<file path="src/rtl/serializer_pkg.sv">
// Shared state encoding, default word width and pointer sizing helper for the serializer.
package serializer_pkg;

    localparam int DEFAULT_DATA_W = 4;

    typedef enum logic {
        ST_IDLE  = 1'b0,
        ST_SHIFT = 1'b1
    } state_t;

    // A depth-1 FIFO still needs a 1-bit pointer to keep the port widths legal.
    function automatic int ptr_width(input int depth);
        return (depth > 1) ? $clog2(depth) : 1;
    endfunction

endpackage

</file>
<file path="src/rtl/sync_fifo.sv">
// Single-clock FIFO with wrap-around pointers and an occupancy count.
// Pushes while full and pops while empty are dropped internally.
module sync_fifo
    import serializer_pkg::*;
#(
    parameter  int WIDTH = 4,
    parameter  int DEPTH = 2,
    localparam int CNT_W = $clog2(DEPTH + 1)
) (
    input  logic             clk,
    input  logic             rst,
    input  logic             i_push,
    input  logic [WIDTH-1:0] i_wdata,
    input  logic             i_pop,
    output logic [WIDTH-1:0] o_rdata,
    output logic             o_full,
    output logic             o_empty,
    output logic [CNT_W-1:0] o_count
);

    localparam int PTR_W = ptr_width(DEPTH);

    logic [WIDTH-1:0] r_mem [DEPTH];
    logic [PTR_W-1:0] r_wr_ptr;
    logic [PTR_W-1:0] r_rd_ptr;
    logic [CNT_W-1:0] r_count;
    logic             w_do_push;
    logic             w_do_pop;

    function automatic logic [PTR_W-1:0] next_ptr(input logic [PTR_W-1:0] p);
        return (p == PTR_W'(DEPTH - 1)) ? '0 : p + PTR_W'(1);
    endfunction

    assign o_full    = (r_count == CNT_W'(DEPTH));
    assign o_empty   = (r_count == '0);
    assign o_count   = r_count;
    assign o_rdata   = r_mem[r_rd_ptr];
    assign w_do_push = i_push && !o_full;
    assign w_do_pop  = i_pop && !o_empty;

    always_ff @(posedge clk or posedge rst) begin
        if (rst) begin
            r_wr_ptr <= '0;
            r_rd_ptr <= '0;
            r_count  <= '0;
        end else begin
            if (w_do_push) r_wr_ptr <= next_ptr(r_wr_ptr);
            if (w_do_pop)  r_rd_ptr <= next_ptr(r_rd_ptr);
            case ({w_do_push, w_do_pop})
                2'b10:   r_count <= r_count + CNT_W'(1);
                2'b01:   r_count <= r_count - CNT_W'(1);
                default: r_count <= r_count;
            endcase
        end
    end

    always_ff @(posedge clk) begin
        if (w_do_push) r_mem[r_wr_ptr] <= i_wdata;
    end

endmodule

</file>
<file path="src/rtl/nibble_serializer.sv">
// Buffers parallel words in a small FIFO and shifts them out one bit per cycle, back-to-back.
// First bit appears the cycle after the edge following the push; d_ready drops while the FIFO is full.
module nibble_serializer
    import serializer_pkg::*;
#(
    parameter int DATA_W     = DEFAULT_DATA_W,
    parameter int FIFO_DEPTH = 2,
    parameter int MSB_FIRST  = 1
) (
    input  logic              clk,
    input  logic              rst,
    input  logic [DATA_W-1:0] D,
    input  logic              d_valid,
    output logic              d_ready,
    output logic              ser_out,
    output logic              ser_valid,
    output logic              frame_start,
    output logic              busy
);

    localparam int              IDX_W    = $clog2(DATA_W);
    localparam int              CNT_W    = $clog2(FIFO_DEPTH + 1);
    localparam logic [IDX_W-1:0] LAST_IDX = IDX_W'(DATA_W - 1);

    state_t            r_state;
    logic [DATA_W-1:0] r_shreg;
    logic [IDX_W-1:0]  r_idx;

    logic [DATA_W-1:0] w_fifo_head;
    logic [CNT_W-1:0]  w_fifo_count;
    logic              w_fifo_full;
    logic              w_fifo_empty;
    logic              w_last_bit;
    logic              w_load;
    logic              w_cur_bit;

    assign d_ready    = !rst && (w_fifo_count < CNT_W'(FIFO_DEPTH));
    assign w_last_bit = (r_state == ST_SHIFT) && (r_idx == LAST_IDX);
    // Reload on the final bit as well as from IDLE so consecutive words leave no gap.
    assign w_load     = !w_fifo_empty && ((r_state == ST_IDLE) || w_last_bit);
    assign w_cur_bit  = (MSB_FIRST != 0) ? r_shreg[DATA_W-1] : r_shreg[0];

    sync_fifo #(
        .WIDTH (DATA_W),
        .DEPTH (FIFO_DEPTH)
    ) u_fifo (
        .clk     (clk),
        .rst     (rst),
        .i_push  (d_valid && d_ready),
        .i_wdata (D),
        .i_pop   (w_load),
        .o_rdata (w_fifo_head),
        .o_full  (w_fifo_full),
        .o_empty (w_fifo_empty),
        .o_count (w_fifo_count)
    );

    always_ff @(posedge clk or posedge rst) begin
        if (rst) begin
            r_state <= ST_IDLE;
            r_shreg <= '0;
            r_idx   <= '0;
        end else begin
            case (r_state)
                ST_IDLE: begin
                    if (w_load) begin
                        r_shreg <= w_fifo_head;
                        r_idx   <= '0;
                        r_state <= ST_SHIFT;
                    end
                end
                ST_SHIFT: begin
                    if (w_last_bit) begin
                        if (w_load) begin
                            r_shreg <= w_fifo_head;
                            r_idx   <= '0;
                        end else begin
                            r_shreg <= '0;
                            r_idx   <= '0;
                            r_state <= ST_IDLE;
                        end
                    end else begin
                        r_shreg <= (MSB_FIRST != 0) ? (r_shreg << 1) : (r_shreg >> 1);
                        r_idx   <= r_idx + IDX_W'(1);
                    end
                end
                default: r_state <= ST_IDLE;
            endcase
        end
    end

    assign ser_valid   = (r_state == ST_SHIFT);
    assign frame_start = ser_valid && (r_idx == '0);
    assign ser_out     = ser_valid && w_cur_bit;
    assign busy        = ser_valid || !w_fifo_empty;

endmodule

</file>
<file path="config.mk">
export PLATFORM = ihp-sg13g2
export DESIGN_NAME = nibble_serializer
export DESIGN_NICKNAME = d
export VERILOG_FILES = /design/src/rtl/serializer_pkg.sv /design/src/rtl/sync_fifo.sv /design/src/rtl/nibble_serializer.sv
export SDC_FILE = /design/constraint.sdc
export NUM_CORES = 1
export LEC_CHECK = 0
export BUFFER_PORTS_ARGS = -buffer_cell sg13g2_buf_1
export CAP_MARGIN = 40
export CORE_MARGIN = 20
export CORE_UTILIZATION = 40
export CTS_CLUSTER_DIAMETER = 60
export DETAILED_ROUTE_END_ITERATION = 8
export GPL_ROUTABILITY_DRIVEN = 0
export GPL_TIMING_DRIVEN = 0
export MAX_ROUTING_LAYER = Metal4
export PLACE_DENSITY_LB_ADDON = 0.15
export SYNTH_ARGS = -nofsm -noshare
export SYNTH_HDL_FRONTEND = slang
export SYNTH_SLANG_ARGS = --single-unit
</file>
<file path="constraint.sdc">
create_clock -name clk -period 2.97 [get_ports clk]
set_clock_uncertainty 0.2 [all_clocks]
set_input_delay 0.1485 -clock clk [delete_from_list [all_inputs] [get_ports clk]]
set_output_delay 0.1485 -clock clk [all_outputs]
set_load 0.02 [all_outputs]
</file>
; Yosys cells after proc, flatten, opt, wreduce, memory -nomap -nowiden
; Memory sizes are Yosys's and may differ from the RTL's.
; Cells that the tools add are included.
[totals]
register_bits = 11
mem_bits_rw = 8
input_bits = 7
out_inout_bits = 5
wordCells = 50
memories = 1
[op_classes]
addsub = 5
order_cmp = 1
eq_ne = 5
mux = 15
bitwise_logic = 1
n_reduce_logical = 16
[mem_list]
columns = memory, words, width, rd, rd_ports_with_merged_regs, write_ports, line_no
row1 = u_fifo.r_mem, 2, 4, 1, 0, 1, sync_fifo.sv:23  ; logic [WIDTH-1:0] r_mem [DEPTH];
[ops]
columns = op, count
row1 = 2-to-1 mux 4 bit, 3
row2 = logical AND 1 bit, 8
row3 = one-hot mux 2 bit (2 select lines), 2
row4 = one-hot mux 4 bit (2 select lines), 1
row5 = equality test 2 bit (second input constant), 3
row6 = 2-to-1 mux 1 bit, 6
row7 = adder 2 x 1 -> 2 bit (second input constant), 2
row8 = logical NOT 2 bit, 2
row9 = 2-to-1 mux 2 bit, 2
row10 = logical NOT 1 bit, 3
row11 = adder 1 bit (second input constant), 2
row12 = equality test 2 x 1 -> 1 bit (second input constant), 1
row13 = logical OR 1 bit, 2
row14 = < comparator 2 bit (second input constant), 1
row15 = inequality test 2 x 1 -> 1 bit (second input constant), 1
row16 = one-hot mux 1 bit (2 select lines), 1
row17 = nonzero test 2 bit, 1
row18 = subtractor 2 x 1 -> 2 bit (second input constant), 1
row19 = NOT 1 bit, 1

; Depth between registers and ports, before layout
[depth]
depth_word = 7
ltp_mapped = 5
mapped_depth_nobuf = 4

; Modules after synthesis
; From an unflattened synthesis, not the netlist that was laid out.
[unflattened]
cells_unflattened = 95
area_unflattened_um2 = 1778.1
[by_module_without_submodules]
columns = mod, instances, cells_each, area_each_um2, seq_area_each_um2
row1 = sync_fifo, 1, 47, 1034.2, 587.9
row2 = nibble_serializer, 1, 48, 743.9, 342.9

; Least setup slack after synthesis
; OpenSTA, ideal clock, no wires.
[synth_timing]
path_kind = reg2out
startpoint = register r_state, in the netlist ser_valid
endpoint = output frame_start
t_arrival_ns = 0.770
required_ns = 2.622
slack_ns = 1.851
stages_incl_launch_ff = 4
n_path_buf = 1
path_cell_list = dfrbpq_1 -> buf_1 -> nor2b_1 -> nor2b_1
[synth_via]
elab_chain_len = 1
[synth_lines]
columns = item, line_no
row1 = from (decl), nibble_serializer.sv:25  ; state_t r_state;
row2 = from (signal assigned), nibble_serializer.sv:60  ; r_state <= ST_IDLE;
row3 = from (signal assigned), nibble_serializer.sv:69  ; r_state <= ST_SHIFT;
row4 = from (signal assigned), nibble_serializer.sv:80  ; r_state <= ST_IDLE;
row5 = logical AND 1 bit, nibble_serializer.sv:93  ; assign frame_start = ser_valid && (r_idx == '0);
row6 = to (decl), nibble_serializer.sv:17  ; output logic frame_start,
; Every way passes these cells.

; Worst setup path in the final report
; Same ends and word-level chain as after synthesis.

==> flow_summary_export.csv <==
group,metric,value,unit
floorplanning,io_pins,12,
routing,initialDrtViolationCount,26,
grt,grt_usage,5.21,%
worst_setup_path,arrival,1110,ps
synthesis,synth-seq-cells,19,
status,status,"complete, no violations",
sta,fanout_violations,0,
sta,relSlewSlack,90.2,%
routing,drc_errors,0,
power,leakagePower,0.129,uW
power,p_int,706,uW
cells_and_area,area_growth,17.3,%
sta,tightestPinTransition,245,ps
sta,fin_setup_tns,0,ps
floorplanning,fp.dieW,104,um
power,p_seq_share,59.6,%
synthesis,synth_commonest_cells,"dfrbpq_1 (19), mux2_1 (13), o21ai_1 (8)",
synthesis,ys_seq_area_share,56.6,%
floorplanning,start_util,42.6,%
routing,via_count,635,
floorplanning,dieHeight,104,um
sta,period_minus_slack,1460,ps
synthesis,synth_area_leaders,"dfrbpq_1 (57%), mux2_1 (14%), o21ai_1 (4.4%), nor2b_1 (2.8%), a21oi_1 (2.2%)",
floorplanning,fp.dieArea,10800,sq um
grt,grt_max_degree,9,
routing,drt-total-wl,2.54,mm
synthesis,yosysTopAreaCell,"dfrbpq_1",
grt,grt_overflow,0,
synthesis,syn_area_per_cell,20.0,sq um
sta,post-route-period-util,49.0,%
power,comb_power_share,30.9,%
clocking,htree_num_levels,2,
placed_design,placed_cell_area,1800,sq um
floorplanning,nWellTaps,0,
power,irDropWorstVdd,0.00259,V
synthesis,synth_cell_types,23,
clocking,root_buffer,"buf_2",
placed_design,port_buffers,11,
clocking,cts.sinks,19,
sta,finalMaxSlewViolations,0,
worst_setup_path,path_class,"reg2out",
clocking,cts_tree,"done",
cells_and_area,final_nets,122,
floorplanning,rows,16,
clocking,clkSlewWorstSetupHoldPaths,60,ps
clocking,clockBufferDepth,2,
synthesis,synth_cells,82,
cells_and_area,drive_above_1_share,10.5,%
synthesis,yosys.area.top_type_share,56.6,%
cells_and_area,post-route-util,50.0,%
cells_and_area,num-fill-cells,232,
power,p_clk_share,9.6,%
power,pwr_density_cell,494,nW/um^2
grt,antenna_found_initial,0,
cells_and_area,antennaDiodeCount,0,
power,swShare,25.8,%
worst_setup_path,crit_required,2620,ps
cells_and_area,fin_area,1930,sq um
synthesis,yosys_warnings,1,
worst_setup_path,startpoint_type,"register",
synthesis,yosysMostFrequentCell,"dfrbpq_1",
synthesis,syn_area,1640,sq um
clocking,cts_made_buffers,5,
sta,rsz0062_at_grt,"no",
power,power.switching,246,uW
job,drv_cap,0,
grt,grt_pass1_wl,4.19,mm
clocking,postCtsSetupBuffers,0,
clocking,clock_latency,200,ps
sta,max_freq,687,MHz
grt,grt_pass1_vias,682,
routing,via_per_inst,5.57,
placed_design,dpl.hpwl,1.86,mm
synthesis,synth_flop_cell,"dfrbpq_1",
worst_setup_path,crit_fanout,8,
routing,avgRoutedWirePerCell,22.2,um
worst_setup_path,worst_setup_path_end_kind,"output pin",
sta,hold_viol,0,
sta,finalSetupViolCount,0,
hold_path,hp-class,"in2async",
routing,ant_nets,0,
floorplanning,core_area,3860,sq um
routing,firstDrtPassIters,4,
==> through the flow <==
step                power [uW]  std cells  hold WS [ps]  setup slack, ps
finish                     953        114          42.3             1510
global route              1020        114          44.1             1370
CTS                        962        114          42.2             1500
detailed placement         868        103          93.7             1730
global placement           853        100          90.7             1810
floorplan                  795         89          75.4             1850
==> registers in the layout (all words and copies together), names as in the netlist <==
signal and count:
r_idx 2, u_fifo.r_mem 8, u_fifo.r_wr_ptr 1, ser_valid 1
u_fifo.o_count 2, u_fifo.r_rd_ptr 1, r_shreg 4
==> final cells by class <==
class,count,area [sq um],area share (%)
buffer,3,30.8,1.60
clock buffer,5,45.4,2.35
clock inverter,1,5.44,0.282
inverter,3,16.3,0.847
multi-input combinational,56,659,34.1
sequential,19,931,48.3
tie,8,58.1,3.01
timing repair buffer,19,183,9.50
==> final timing paths <==
| kind | start | endpoint | slack (ps) | cells after the start |
|---|---|---|---|---|
| max reg2reg | u_fifo.o_count[1] | r_shreg[0] | 1810 | 6 |
| max | ser_valid | frame_start | 1510 | 5 |
| min in group clk | rst | u_fifo.r_wr_ptr | 60 | 4 |
| min | rst | r_shreg[3] | 40 | 2 |
| max in group asynchronous | rst | r_idx[1] | 2210 | 3 |
| min reg2reg | u_fifo.r_wr_ptr | u_fifo.r_wr_ptr | 110 | 1 |
==> power groups by stage <==
stage	Sequential, uW	Combinational [uW]	Clock [uW]
6_report	568	294	91.0
5_1_grt	581	332	105
4_1_cts	571	297	93.8
3_5_place_dp	577	291	0
3_3_place_gp	573	280	0
2_1_floorplan	561	234	0
==> metal layers <==
metal / global-route usage [%] / up-vias / wire length [um]
Metal1: - / 351 / -
Metal2: 10.3 / 280 / 1480
Metal3: 5.28 / 4 / 1050
Metal4: 0 / 0 / 9
Metal5: - / - / 0
==> repair_timing <==
item,in CTS,in global routing
setup endpoints to repair,0,0
gates resized for setup,0,0
hold endpoints to repair,9,0
hold buffers,5,0
==> worst max-delay path, cell delays in order, from the launching register on <==
cell and delay (ps):
dfrbpq_1 220, buf_1 110, buf_1 170, nor2b_1 180, nor2b_1 120, buf_1 120
==> kinds of logic (layout without fill, tap and decap cells) <==
group,count (synthesis),in the layout,synth area share [%]
muxes,13,13,14.3
xor gates and xnor gates,2,2,1.77
AOI/OAI and AO/OA,16,16,9.38
and+or+nand+nor,25,25,14.6
DFF,19,19,56.6
buffers and inverters,6,31,2.87
other,1,8,0.442
==> cell usage in the layout (no fill, tap or decap) <==
cell / count
dfrbpq_1: 19
buf_1: 15
mux2_1: 13
o21ai_1: 8
tiehi: 8
buf_2: 6
nor2_1: 5
nor2b_1: 5
dlygate4sd3_1: 5
inv_1: 4
a21oi_1: 4
nand2_1: 3
and2_1: 3
a22oi_1: 3
nand2b_2: 2
xor2_1: 2
nand2b_1: 2
nor2_2: 1
and3_2: 1
nor3_1: 1
a21o_1: 1
nor3_2: 1
nand3b_1: 1
buf_4: 1
Power figures use the tool's default switching activity.
